==> src/rtl/riscv_defines.sv <==
// Shared core definitions used by the fetch stage: word width, fetch buffer
// depth, fetch FSM states and the buffered fetch entry layout.
package riscv_defines;

  localparam int unsigned WORD_WIDTH       = 32;
  localparam int unsigned FETCH_FIFO_DEPTH = 2;

  typedef enum logic [1:0] {
    IF_IDLE,
    IF_REQ,
    IF_WAIT
  } if_state_e;

  typedef struct packed {
    logic [WORD_WIDTH-1:0] instr;
    logic [WORD_WIDTH-1:0] pc;
  } fetch_entry_t;

  function automatic logic [WORD_WIDTH-1:0] word_align(input logic [WORD_WIDTH-1:0] addr);
    return {addr[WORD_WIDTH-1:2], 2'b00};
  endfunction

endpackage

==> src/rtl/fetch_fifo.sv <==
// Two-entry instruction buffer holding {instruction, pc}; flush dominates
// push and pop, and the head reads as zero while empty.
module fetch_fifo
  import riscv_defines::*;
(
  input  logic         clk,
  input  logic         rst_n,
  input  logic         push,
  input  logic         pop,
  input  logic         flush,
  input  fetch_entry_t push_data,
  output logic [1:0]   count,
  output fetch_entry_t head
);

  fetch_entry_t mem [2];
  logic         rd_ptr;
  logic         wr_ptr;
  logic         do_push;
  logic         do_pop;

  always_comb begin
    do_pop  = pop && (count != 2'd0);
    do_push = push && ((count != 2'd2) || do_pop);
    head    = (count != 2'd0) ? mem[rd_ptr] : '0;
  end

  always_ff @(posedge clk or negedge rst_n) begin
    if (!rst_n) begin
      for (int unsigned i = 0; i < 2; i++) begin
        mem[i] <= '0;
      end
      rd_ptr <= 1'b0;
      wr_ptr <= 1'b0;
      count  <= '0;
    end else if (flush) begin
      rd_ptr <= 1'b0;
      wr_ptr <= 1'b0;
      count  <= '0;
    end else begin
      if (do_push) begin
        mem[wr_ptr] <= push_data;
        wr_ptr      <= ~wr_ptr;
      end
      if (do_pop) begin
        rd_ptr <= ~rd_ptr;
      end
      count <= count + {1'b0, do_push} - {1'b0, do_pop};
    end
  end

endmodule

==> src/rtl/if_stage.sv <==
// Instruction fetch stage: owns the fetch PC, issues single-outstanding word
// requests, buffers responses and handles execute-stage redirects.
module if_stage
  import riscv_defines::*;
#(
  parameter logic [WORD_WIDTH-1:0] BOOT_ADDR  = 32'h0000_0000,
  parameter int unsigned           FIFO_DEPTH = FETCH_FIFO_DEPTH
) (
  input  logic                  clk,
  input  logic                  rst_n,
  input  logic                  fetch_enable_i,
  input  logic                  pc_branch_ctrl_i,
  input  logic [WORD_WIDTH-1:0] pc_branch_addr_i,
  output logic                  instr_req_o,
  output logic [WORD_WIDTH-1:0] instr_addr_o,
  input  logic                  instr_gnt_i,
  input  logic                  instr_rvalid_i,
  input  logic [WORD_WIDTH-1:0] instr_rdata_i,
  output logic                  instr_valid_o,
  output logic [WORD_WIDTH-1:0] instruction_o,
  output logic [WORD_WIDTH-1:0] program_count_o,
  input  logic                  id_ready_i
);

  localparam logic [1:0] DEPTH = 2'(FIFO_DEPTH);

  if_state_e             state, state_next;
  logic [WORD_WIDTH-1:0] pc, pc_next;
  logic [WORD_WIDTH-1:0] req_addr;
  logic                  discard, discard_next;
  logic [1:0]            count, count_next;
  logic                  rsp, push, pop, grant, space;
  fetch_entry_t          head;

  fetch_fifo u_fifo (
    .clk       (clk),
    .rst_n     (rst_n),
    .push      (push),
    .pop       (pop),
    .flush     (pc_branch_ctrl_i),
    .push_data ('{instr: instr_rdata_i, pc: req_addr}),
    .count     (count),
    .head      (head)
  );

  always_ff @(posedge clk or negedge rst_n) begin
    if (!rst_n) begin
      state <= IF_IDLE;
    end else begin
      state <= state_next;
    end
  end

  always_comb begin
    rsp          = (state == IF_WAIT) && instr_rvalid_i;
    push         = rsp && !discard && !pc_branch_ctrl_i;
    pop          = instr_valid_o && id_ready_i && !pc_branch_ctrl_i;
    grant        = (state == IF_REQ) && instr_gnt_i;
    count_next   = pc_branch_ctrl_i ? 2'd0 : count + {1'b0, push} - {1'b0, pop};
    space        = count_next < DEPTH;
    pc_next      = pc;
    discard_next = discard;
    state_next   = state;

    // A request redirected before its grant keeps its address; the PC already
    // holds the target, so the grant must not advance it.
    if (pc_branch_ctrl_i) begin
      pc_next = word_align(pc_branch_addr_i);
    end else if (grant && !discard) begin
      pc_next = pc + 32'd4;
    end

    if (rsp) begin
      discard_next = 1'b0;
    end
    if (pc_branch_ctrl_i && ((state == IF_REQ) || ((state == IF_WAIT) && !instr_rvalid_i))) begin
      discard_next = 1'b1;
    end

    unique case (state)
      IF_IDLE: if (fetch_enable_i && space) state_next = IF_REQ;
      IF_REQ:  if (instr_gnt_i) state_next = IF_WAIT;
      IF_WAIT: if (instr_rvalid_i) state_next = (fetch_enable_i && space) ? IF_REQ : IF_IDLE;
      default: state_next = IF_IDLE;
    endcase
  end

  always_ff @(posedge clk or negedge rst_n) begin
    if (!rst_n) begin
      pc       <= BOOT_ADDR;
      req_addr <= BOOT_ADDR;
      discard  <= 1'b0;
    end else begin
      pc      <= pc_next;
      discard <= discard_next;
      if ((state_next == IF_REQ) && (state != IF_REQ)) begin
        req_addr <= pc_next;
      end
    end
  end

  always_comb begin
    instr_req_o     = (state == IF_REQ);
    instr_addr_o    = req_addr;
    instr_valid_o   = (count != 2'd0);
    instruction_o   = head.instr;
    program_count_o = head.pc;
  end

endmodule

==> config.mk <==
export PLATFORM = asap7
export DESIGN_NAME = if_stage
export DESIGN_NICKNAME = d
export VERILOG_FILES = /design/src/rtl/riscv_defines.sv /design/src/rtl/fetch_fifo.sv /design/src/rtl/if_stage.sv
export SDC_FILE = /design/constraint.sdc
export NUM_CORES = 1
export LEC_CHECK = 0
export BUFFER_PORTS_ARGS = -buffer_cell BUFx2_ASAP7_75t_R
export CORE_MARGIN = 1.5
export CORE_UTILIZATION = 40
export CORNER = TC
export DETAILED_ROUTE_END_ITERATION = 10
export HOLD_SLACK_MARGIN = 10.0
export PLACE_DENSITY = 0.73
export SETUP_SLACK_MARGIN = 10.0
export SYNTH_ARGS = -nofsm -noshare
export SYNTH_HDL_FRONTEND = slang
export SYNTH_SLANG_ARGS = --single-unit
==> constraint.sdc <==
# times in ps, capacitances in fF
create_clock -name clk -period 880 [get_ports clk]
set_clock_uncertainty 15 [all_clocks]
set_input_delay 44 -clock clk [delete_from_list [all_inputs] [get_ports clk]]
set_output_delay 44 -clock clk [all_outputs]
set_load 1 [all_outputs]
* Word-level counts from Yosys, hierarchy flattened
Cells that the tools add are included.
Storage, ports and cells: flip-flop bits (word level) 199, output and inout port bits 98
Cells by class: magnitude comparators 4, bitwise logic cells 5, add/subtract/negate cells 5, multiplexer cells 22, eq/ne operators 5, reductions and logical operators 25
Operator list (number):
- two-way mux 64 bit | 5
- bitwise mux 128 bit | 1
- demux 64 bit (select 1 bit) | 1
- two-way mux 32 bit | 2
- adder 32 x 3 -> 32 bit, second input constant | 1
- logical AND 1 bit | 14
- two-way mux 2 bit | 5
- nonzero test 2 bit | 4
- two-way mux 1 bit | 7
- case mux 2 bit (3 select lines) | 1
- adder 2 x 1 -> 2 bit | 2
- == test 2 x 1 -> 1 bit, second input constant | 2
- >= comparator 2 bit, second input constant | 2
- inverter 1 -> 2 bit | 2
- subtractor 2 x 1 -> 2 bit | 2
- logical NOT 1 bit | 3
- inverter 1 bit | 3
- == test 2 bit, second input constant | 1
- logical NOT 2 bit | 1
- logical OR 1 bit | 2
- less-than comparator 2 x 1 -> 1 bit, second input constant | 1
- less-than comparator 2 bit, second input constant | 1
- inequality test 2 x 1 -> 1 bit, second input constant | 1
- inequality test 2 bit, second input constant | 1
- AND reduction 2 bit | 1

* Logic depth before layout (Yosys ltp)
Gate-level depths: netlist of the first run.
depth after elaboration 14, mapped depth 9

* Modules after synthesis
From an unflattened synthesis of the first run, not the netlist that was laid out.
Unflattened totals: cell total of the unflattened synthesis 1132, area total of the unflattened synthesis 158.076 sq um
Modules (own cells, without submodules):
- fetch_fifo | times used 1, area an instance 101.798 sq um, cells an instance 742
- if_stage | times used 1, area an instance 56.279 sq um, cells an instance 390

* Least setup slack after synthesis of the first run
No wires, ideal clock.
path kind register to register, from register pc[4], to register req_addr[28], in the netlist instr_addr_o[28], clock period less this slack 373.3 ps, library setup time 8.4 ps, arrival 349.9 ps, slack 506.7 ps, required time 856.6 ps, stages on the path, launching flop included 9, buffers on the path 2, cells stage by stage DFFASRHQNx1 > OR4x1 > OR4x1 > OR3x1 > BUFx6f > OR5x1 > OA211x2 > BUFx6f > OA21x2
Between the ends: longest elaborated chain between the ends 3
RTL lines:
- start: declaration | RTL line if_stage.sv:28 | logic [WORD_WIDTH-1:0] pc, pc_next;
- start signal: assignment | RTL line if_stage.sv:94 | pc <= pc_next;
- adder 32 x 3 -> 32 bit | RTL line if_stage.sv:70 | pc_next = pc + 32'd4;
- two-way mux 32 bit | RTL line if_stage.sv:69 | end else if (grant && !discard) begin
- two-way mux 32 bit | RTL line if_stage.sv:67 | if (pc_branch_ctrl_i) begin
- net pc_next[28] | RTL line if_stage.sv:28
- end signal: assignment | RTL line if_stage.sv:97 | req_addr <= pc_next;
- end: declaration | RTL line if_stage.sv:29 | logic [WORD_WIDTH-1:0] req_addr;
The timed path passes the listed nets, and every way through them passes these cells. A chain may end at the register's enable or synchronous reset.

* Worst setup path after layout of the first run
from register state[1], to register u_fifo.mem[125] (netlist name)
Between the ends: longest elaborated chain between the ends 6
RTL lines:
- start: declaration | RTL line if_stage.sv:27 | if_state_e state, state_next;
- start signal: assignment | RTL line if_stage.sv:50 | state <= state_next;
- == test 2 bit | RTL line if_stage.sv:55 | rsp = (state == IF_WAIT) && instr_rvalid_i;
- logical AND 1 bit | RTL line if_stage.sv:55
- logical AND 1 bit (2 in series) | RTL line if_stage.sv:56 | push = rsp && !discard && !pc_branch_ctrl_i;
- logical AND 1 bit | RTL line fetch_fifo.sv:24 | do_push = push && ((count != 2'd2) || do_pop);
- AND reduction 2 bit (no source line)
- end signal: indexed assignment | RTL line fetch_fifo.sv:42 | mem[wr_ptr] <= push_data;
- end: declaration | RTL line fetch_fifo.sv:16 | fetch_entry_t mem [2];
No other way between the ends.

==> flow_summary_export.csv, run 1 <==
group,metric,value,unit
timing,post-route-period-util,56.6,%
route,route.detailed.drc,0,
timing,worstMarginPinSlew,287,ps
route,routed_wl,3410,um
cells_and_area,regArea,75.4,um2
global_routing,grtUsagem3,17.3,%
place,dpl_cell_area,168,um2
floorplanning,core-area,362,um2
critical_path,reg2reg_depth,7,
critical_path,cp.arrival,562,ps
critical_path,rr_startpoint,"state[1]",
power,ir_worst_vdd,1620,uV
yosys,synth_common_cells,"199 x DFFASRHQNx1, 170 x NAND2x1, 111 x INVx1, 99 x OA21x2, 88 x AO21x1",
global_routing,groute.layer.m2.usage,19.4,%
floorplanning,die_y,22.2,um
clock_tree,cts_tree,"done",
power,power_density,4420,nW/um2
global_routing,grt_max_degree,107,
floorplanning,rows,70,
clock_tree,cts.sinks,199,
timing,tns,0,ps
clock_tree,clockRootBuffer,"BUFx4",
global_routing,grtUsageTotal,8.38,%
critical_path,reg2reg_to,"u_fifo.mem[125]",
cells_and_area,drive_gt1_share,44.0,%
cells_and_area,areaGrowthSynthToFinish,28.8,%
clock_tree,clock_latency,88,ps
yosys,ys_seq_elements,199,
cells_and_area,final_nets,1640,
clock_tree,clk_path_buf_depth,2,
power,power.internal,0.560,mW
yosys,yosysTopAreaCell,"DFFASRHQNx1",
critical_path,path_class,"reg2reg",
place,dp_slack,362,ps
yosys,syn_area,148,um2
critical_path,end_kind,"register",
critical_path,critPathLaunchType,"register",
critical_path,r2r_setup_slack,382,ps
power,comb_power_share,32.1,%
yosys,netlist-cell-type-count,31,
yosys,ys.flop_type,"DFFASRHQNx1",
place,gp_congestion,0.534,
power,p_clk_share,23.7,%
yosys,syn_inst,1015,
cells_and_area,num_antenna_cells,0,
floorplanning,io_pins,169,
power,p_switching,0.282,mW
power,power.leakage,147,nW
floorplanning,die_w,22.2,um
yosys,ys_async_sr_fraction,100,%
flow_run,drv_cap,0,
route,vias,11409,
timing,setup_viol,0,
critical_path,crit_required,944,ps
timing,holdWs,14.2,ps
yosys,seq_area_frac_synth,51.0,%
global_routing,top_usage_layer,"M2",
worst_hold_path,hp-start,"pc_branch_addr_i[16]",
power,power,0.842,mW
yosys,yosysMostFrequentCell,"DFFASRHQNx1",
power,seq_power_share,44.2,%
worst_hold_path,min_path_cells,5,
worst_hold_path,hp-class,"in2reg",
yosys,synth_top_area_share,51.0,%
cells_and_area,multi_input_area,61.9,um2
timing,clock.fmax,2010,MHz
clock_tree,cts_hold_buf,224,
critical_path,cp_max_fo,41,
clock_tree,cts_setup_buffers,0,
timing,drv_slew,0,
timing,rsz0062_at_grt,"false",
timing,fin_crit,498,ps
global_routing,grt_pass1_vias,10471,
timing,fin_ws,382,ps
cells_and_area,fin_cells,1722,
worst_hold_path,hold_path_end,"pc[16]",
yosys,synth.area.top_cells,"DFFASRHQNx1 51%, NAND2x1 10%, OA21x2 6.8%",
outcome,status,"complete, no violations",
floorplanning,dieArea,494,um2
floorplanning,start_util,40.8,%
route,first_pass_iters,4,
clock_tree,htreeDepth,4,
power,swShare,33.5,%
yosys,avgSynthCellArea,0.146,um2
yosys,ys_warn_count,1,
route,ant_nets,0,
route,wl_per_cell,1.98,um
cells_and_area,fillers,1812,
global_routing,m4_usage,2.42,%
cells_and_area,final_area,190,um2
route,drt_iter0_markers,232,
place,place_inst,1457,
timing,slew_headroom,10.2,%
global_routing,grt_pass1_wl,5330,um
place,port_buffers,166,
clock_tree,cts_buffers,17,
timing,final-hold-violation-count,0,
place,dp_hpwl,2150,um
route,post_drt_via_cell_ratio,6.63,
clock_tree,clk_pin_slew_worst_paths,19,ps
global_routing,overflow,0,
cells_and_area,final_util,52.6,%
layer usage:
layer  wire [um]  part of all wire, %
M7             0                    0
M4           342                   10
M5            90                  2.6
M3          1700                   50
M2          1280                   38
M6             0                    0
worst max-delay path, cell delays in order, from the launching register on:
cell	delay [ps]
DFFASRHQNx1	86
INVx1	42
AND4x1	52
AND4x1	111
BUFx3	93
NOR2x1	26
AO21x1	26
BUFx2	19
power by group through the flow:
stage	combinational, mW	clock [mW]	sequential (mW)
detailed placement	0.233	0	0.378
CTS	0.269	0.203	0.373
global route	0.286	0.210	0.377
floorplan	0.184	0	0.367
global placement	0.230	0	0.378
finish	0.270	0.199	0.372
how the worst max path moves through the flow:
stage | from | end | slack (ps) | cells after the start
after floorplan | pc[4] | instr_addr_o[28] | 507 | 8
after global placement | pc_branch_ctrl_i | u_fifo.mem[125] | 373 | 8
after detailed placement | pc_branch_ctrl_i | u_fifo.mem[125] | 362 | 8
after CTS | state[1] | u_fifo.mem[36] | 394 | 6
after global routing | state[1] | u_fifo.mem[125] | 369 | 7
final | state[1] | u_fifo.mem[125] | 382 | 7
placed cells by master, fill, tap and decap left out, types with 9 or more instances in the layout:
cell type	netlist	layout
OA211x2	71	71
BUFx3	2	9
OA21x2	99	99
NOR2x1	34	34
AO21x1	88	87
OR3x1	20	20
OAI21x1	14	14
AND3x1	12	12
DFFASRHQNx1	199	199
AND2x2	55	55
INVx1	111	111
NAND2x1	170	170
BUFx2	69	400
OR4x1	19	19
BUFx10	0	17
XOR2x2	13	13
TIEHIx1	1	199
sequential cells by signal, summed over array words and instances (netlist names):
register,cells
discard,1
instr_addr_o,32
u_fifo.wr_ptr,1
u_fifo.rd_ptr,1
state,2
u_fifo.mem,128
u_fifo.count,2
pc,32
cells by family (layout without fill, tap and decap cells):
group | count (synthesis) | in the layout | synth area share (%)
AOI/OAI and AO/OA | 283 | 283 | 20.0
buffers and inverters | 185 | 554 | 7.08
other | 1 | 199 | 0.0296
DFF | 199 | 199 | 51.0
and+or+nand+nor | 329 | 329 | 20.0
xor gates and xnor gates | 18 | 18 | 1.95
cell type report:
| type | instances | area share [%] |
|---|---|---|
| clock buffer | 23 | 2.17 |
| clock inverter | 9 | 0.429 |
| inverter | 111 | 2.55 |
| multi-input combinational | 630 | 32.5 |
| sequential | 199 | 39.6 |
| tap | 140 | 2.14 |
| tie | 199 | 4.57 |
| timing repair buffer | 411 | 16.0 |
Note: power is estimated with default switching activity, not from simulation.
==> run 2, diff against run 1 <==
clock period = 460 ps   (was 880 ps; I/O delays follow)
==> run 2 against run 1 <==
The run now ends with max-slew violations, negative setup slack unresolved. Die area did not move. Non-clock buffer count grew 87. Power grew 95%. Utilization rose by 2.2 points. Critical endpoint is now program_count_o[11].
==> flow_summary_export.csv, run 2 (synthesis results as in run 1) <==
group,metric,value,unit
critical_path,crit_required,422,ps
power,p_clk_share,24.0,%
critical_path,path_class,"reg2out",
timing,slew_headroom,-28.8,%
critical_path,cp.arrival,433,ps
place,port_buffers,166,
critical_path,cp_cell_sequence,"BUFx6f > NAND2x1 > OA211x2 > BUFx2",
flow_run,drv_cap,0,
global_routing,grt_max_degree,119,
timing,setup_viol,14,
global_routing,overflow,0,
floorplanning,start_util,40.8,%
cells_and_area,final_cell_mix,"477 x BUFx2, 199 x DFFASRHQNx1, 199 x TIEHIx1, 170 x NAND2x1, 111 x INVx1",
floorplanning,rows,70,
timing,holdWs,15.2,ps
floorplanning,io_pins,169,
clock_tree,clk_path_buf_depth,2,
floorplanning,die_w,22.2,um
cells_and_area,drive_gt1_share,46.9,%
critical_path,critPathSlowestCell,"DFFASRHQNx1",
outcome,status,"finished, violations left",
critical_path,cp_max_fo,118,
route,drt_iter0_markers,297,
clock_tree,cts_buffers,17,
place,dpl_cell_area,169,um2
critical_path,worstSetupPathDepth,4,
route,vias,11502,
power,swShare,34.1,%
cells_and_area,fin_cells,1809,
power,seq_power_share,43.4,%
global_routing,grt_pass1_wl,5430,um
cells_and_area,max_flop_register,"u_fifo.mem",
floorplanning,core-area,362,um2
clock_tree,clockRootBuffer,"BUFx4",
critical_path,end_kind,"output pin",
floorplanning,die_y,22.2,um
critical_path,cp.buffers_inverters,2,
clock_tree,cts.sinks,199,
clock_tree,cts_tree,"done",
cells_and_area,largest_register_ffs,128,
power,p_switching,0.561,mW
timing,fin_ws,-10.8,ps
place,place_inst,1464,
timing,post-route-period-util,102,%
power,ir_worst_vdd,2720,uV
clock_tree,htreeDepth,4,
critical_path,slowest_delay,66,ps
route,ant_nets,0,
route,first_pass_iters,4,
power,comb_power_share,32.5,%
critical_path,reg2reg_depth,8,
power,power.leakage,155,nW
critical_path,critPathLaunchType,"register",
place,gp_congestion,0.543,
power,power_density,8290,nW/um2
timing,rsz0062_at_grt,"false",
cells_and_area,final_nets,1727,
timing,drv_slew,74,
floorplanning,dieArea,494,um2
timing,fin_crit,471,ps
route,routed_wl,3420,um
power,power.internal,1.08,mW
route,post_drt_via_cell_ratio,6.36,
cells_and_area,final_common_cell,"BUFx2",
timing,clock.fmax,2120,MHz
clock_tree,clk_pin_slew_worst_paths,19,ps
power,power,1.64,mW
timing,worstMarginPinSlew,412,ps
route,route.detailed.drc,0,
clock_tree,clock_latency,89,ps
cells_and_area,final_area,198,um2
global_routing,grt_pass1_vias,10812,
cells_and_area,areaGrowthSynthToFinish,34.1,%
global_routing,grtUsageTotal,8.51,%
timing,final-hold-violation-count,0,
outcome,violations,"max-slew violations, negative setup slack",
place,dp_hpwl,2170,um
cells_and_area,num_antenna_cells,0,
critical_path,cp_top_family,"flip-flops",
worst_hold_path,hp-class,"in2async",
route,wl_per_cell,1.89,um
## run 2: changes by cell type in the layout (fill, tap and decap cells not counted), sizes merged
cell     previous run  this run
BUF               434       517
CKINVDC             0         4
## run 2: area by class of cell
class / instances / area [um2]
clock buffers: 19 / 3.78
clock inverters: 13 / 2.19
fillers: 1730 / 164
inverters: 111 / 4.86
multi-input cells: 630 / 61.9
flip-flops and latches: 199 / 75.4
well taps: 140 / 4.08
tie cells: 199 / 8.70
repair buffers: 498 / 37.3
## run 2: per-layer routing
| metal | share of wire (%) | routed length [um] | track usage, % | up-vias |
|---|---|---|---|---|
| M1 | - | - | - | 4420 |
| M2 | 37 | 1260 | 19.5 | 6303 |
| M3 | 50 | 1720 | 17.8 | 675 |
| M4 | 9.8 | 336 | 2.19 | 102 |
| M5 | 3.0 | 104 | 2.01 | 2 |
| M6 | 0.058 | 2 | 0 | 0 |
| M7 | 0 | 0 | 0 | - |
## run 2: worst paths after layout
kind	startpoint	to	slack [ps]
min in group clk	pc_branch_ctrl_i	u_fifo.count[1]	20
worst min register to register	pc[0]	pc[0]	38
max in group asynchronous	rst_n	u_fifo.count[0]	356
worst max-delay path	u_fifo.rd_ptr	program_count_o[11]	-11
worst min-delay path	rst_n	u_fifo.mem[62]	15
worst max register to register	state[1]	instr_addr_o[17]	57
## run 2: power groups by stage
stage / logic [mW] / registers (mW) / clock network (mW)
after detailed placement: 0.450 / 0.725 / 0
after global placement: 0.445 / 0.724 / 0
after floorplan: 0.351 / 0.702 / 0
after CTS: 0.532 / 0.714 / 0.400
after global routing: 0.567 / 0.723 / 0.415
final: 0.534 / 0.714 / 0.395
## run 2: worst reg2reg max path, stage by stage (launching register included)
cell         delay [ps]
DFFASRHQNx1          84
INVx1                38
OR5x1                69
BUFx3                46
OR4x1                48
XNOR2x2              28
OAI21x1              12
BUFx2                26
OA21x2               21
## run 2: timing repair
item / in CTS / in global routing
setup buffers: 0 / 0
hold buffers: 301 / 12
endpoints found under the hold margin: 204 / 9
## run 2: per-stage QoR
step	utilization (%)	setup TNS [ps]	setup WS (ps)
finish	54.7	-101	-10.8
global route	54.7	0	30.8
CTS	54.5	0	49.7
detailed placement	46.7	0	73.7
global placement	46.7	0	73.6
floorplan	-	0	86.7
==> run 3, diff against run 2 <==
CTS_BUF_LIST = BUFx16f_ASAP7_75t_R   (was default)
==> run 3 against run 2 <==
The flow finishes with violations (max-slew violations). Combinational power decreased by 4.7%. Sequential share of layout area increased by 1.6 points. Clock power increased by 26%. Fmax increased by 15%. Final area decreased by 4.1%. Register-to-register slack improved by 6 ps. Non-clock buffer count decreased by 135. Largest cell class unchanged.
==> flow_summary_export.csv, run 3 (synthesis results as in run 1) <==
group,metric,value,unit
timing,tns,0,ps
clock_tree,clockRootBuffer,"BUFx16f",
power,ir_worst_vdd,4380,uV
critical_path,path_class,"reg2out",
power,seq_power_share,41.6,%
timing,drv_slew,34,
cells_and_area,drive_gt1_share,42.2,%
timing,setup_viol,0,
critical_path,cp_top_family,"flip-flops",
floorplanning,io_pins,169,
place,gp_congestion,0.543,
place,port_buffers,166,
route,routed_wl,3280,um
critical_path,crit_required,422,ps
global_routing,overflow,0,
critical_path,cp_max_fo,118,
floorplanning,start_util,40.8,%
clock_tree,clk_pin_slew_worst_paths,16,ps
global_routing,grt_pass1_vias,10198,
place,dp_hpwl,2170,um
route,first_pass_iters,4,
power,p_clk_share,28.9,%
global_routing,grtUsageTotal,8.15,%
floorplanning,rows,70,
timing,final-hold-violation-count,0,
cells_and_area,final_area,190,um2
clock_tree,cts_hold_buf,178,
clock_tree,htreeDepth,4,
clock_tree,clk_path_buf_depth,2,
cells_and_area,num_antenna_cells,0,
cells_and_area,areaGrowthSynthToFinish,28.6,%
critical_path,cp_cell_sequence,"BUFx6f > NAND2x1 > OA211x2 > BUFx2",
power,p_switching,0.571,mW
clock_tree,cts_tree,"done",
cells_and_area,final_util,52.5,%
cells_and_area,final_cell_mix,"342 x BUFx2, 199 x DFFASRHQNx1, 199 x TIEHIx1, 170 x NAND2x1, 111 x INVx1",
power,power_density,9050,nW/um2
floorplanning,dieArea,494,um2
power,swShare,33.2,%
place,place_inst,1464,
critical_path,cp.arrival,371,ps
flow_run,drv_cap,0,
outcome,status,"finished, violations left",
clock_tree,cts_buffers,17,
timing,fin_crit,409,ps
clock_tree,cts.sinks,199,
place,dpl_cell_area,169,um2
cells_and_area,largest_register_ffs,128,
route,drt_iter0_markers,273,
timing,post-route-period-util,88.8,%
cells_and_area,max_flop_register,"u_fifo.mem",
timing,clock.fmax,2450,MHz
power,comb_power_share,29.6,%
power,power.leakage,149,nW
floorplanning,die_w,22.2,um
critical_path,critPathLaunchType,"register",
power,power.internal,1.15,mW
timing,worstMarginPinSlew,340,ps
floorplanning,core-area,362,um2
cells_and_area,final_nets,1592,
floorplanning,die_y,22.2,um
cells_and_area,final_common_cell,"BUFx2",
critical_path,end_kind,"output pin",
route,post_drt_via_cell_ratio,6.57,
timing,rsz0062_at_grt,"false",
timing,holdWs,14.0,ps
critical_path,cp.buffers_inverters,2,
worst_hold_path,hp-class,"in2reg",
critical_path,critPathSlowestCell,"DFFASRHQNx1",
outcome,violations,"max-slew violations",
global_routing,grt_max_degree,119,
cells_and_area,fin_cells,1674,
route,route.detailed.drc,0,
timing,slew_headroom,-6.10,%
route,vias,10994,
clock_tree,cts_setup_buffers,0,
route,wl_per_cell,1.96,um
route,ant_nets,0,
clock_tree,clock_latency,63,ps
global_routing,grt_pass1_wl,5190,um
critical_path,slowest_delay,65,ps
## run 3: cell types whose count changed in the layout (fill, tap and decap cells not counted), sizes merged
cell  delta
BUF    -137
INV      +2
## run 3: path summary, 6_finish.rpt
kind | from | to | slack [ps] | cells past startpoint
worst max-delay path | u_fifo.rd_ptr | program_count_o[12] | 51 | 4
worst min-delay path | pc_branch_addr_i[24] | pc[24] | 14 | 5
worst max register to register | state[1] | instr_addr_o[10] | 63 | 7
worst min register to register | pc[0] | pc[0] | 41 | 1
max in group asynchronous | rst_n | u_fifo.count[0] | 359 | 5
min in group asynchronous | rst_n | u_fifo.mem[96] | 20 | 5
## run 3: area by class of cell
type,count,area [um2]
clock inverters,15,2.30
clock buffers,17,5.45
fillers,1781,172
well taps,140,4.08
repair buffers,363,27.4
flip-flops and latches,199,75.4
multi-input cells,630,61.9
inverters,111,4.86
tie cells,199,8.70
## run 3: per-layer routing
metal  track usage, %  up-vias  wire length [um]
M1                  -     4150                 -
M2               19.1     6092              1250
M3               16.6      652              1610
M4               2.33      100               324
M5               1.84        0                97
M6                  0        0                 0
M7                  0        -                 0
## run 3: power by group through the flow
stage	Sequential [mW]	Combinational (mW)	Clock (mW)
after floorplan	0.702	0.351	0
after global placement	0.724	0.445	0
after detailed placement	0.725	0.450	0
after CTS	0.717	0.511	0.503
after global routing	0.725	0.541	0.518
final	0.716	0.509	0.497
## run 3: worst reg2reg max path: stages (launching register included)
cell and delay (ps):
DFFASRHQNx1 82, INVx1 38, OR5x1 69, BUFx3 46, OR4x1 49, XOR2x2 35, AO21x1 21, OA21x2 22
## run 3: per-stage QoR
| stage | setup slack, ps | power (mW) |
|---|---|---|
| global placement | 73.6 | 1.17 |
| CTS | 67.1 | 1.73 |
| floorplan | 86.7 | 1.05 |
| detailed placement | 73.7 | 1.17 |
| finish | 51.4 | 1.72 |
| global route | 51.3 | 1.78 |
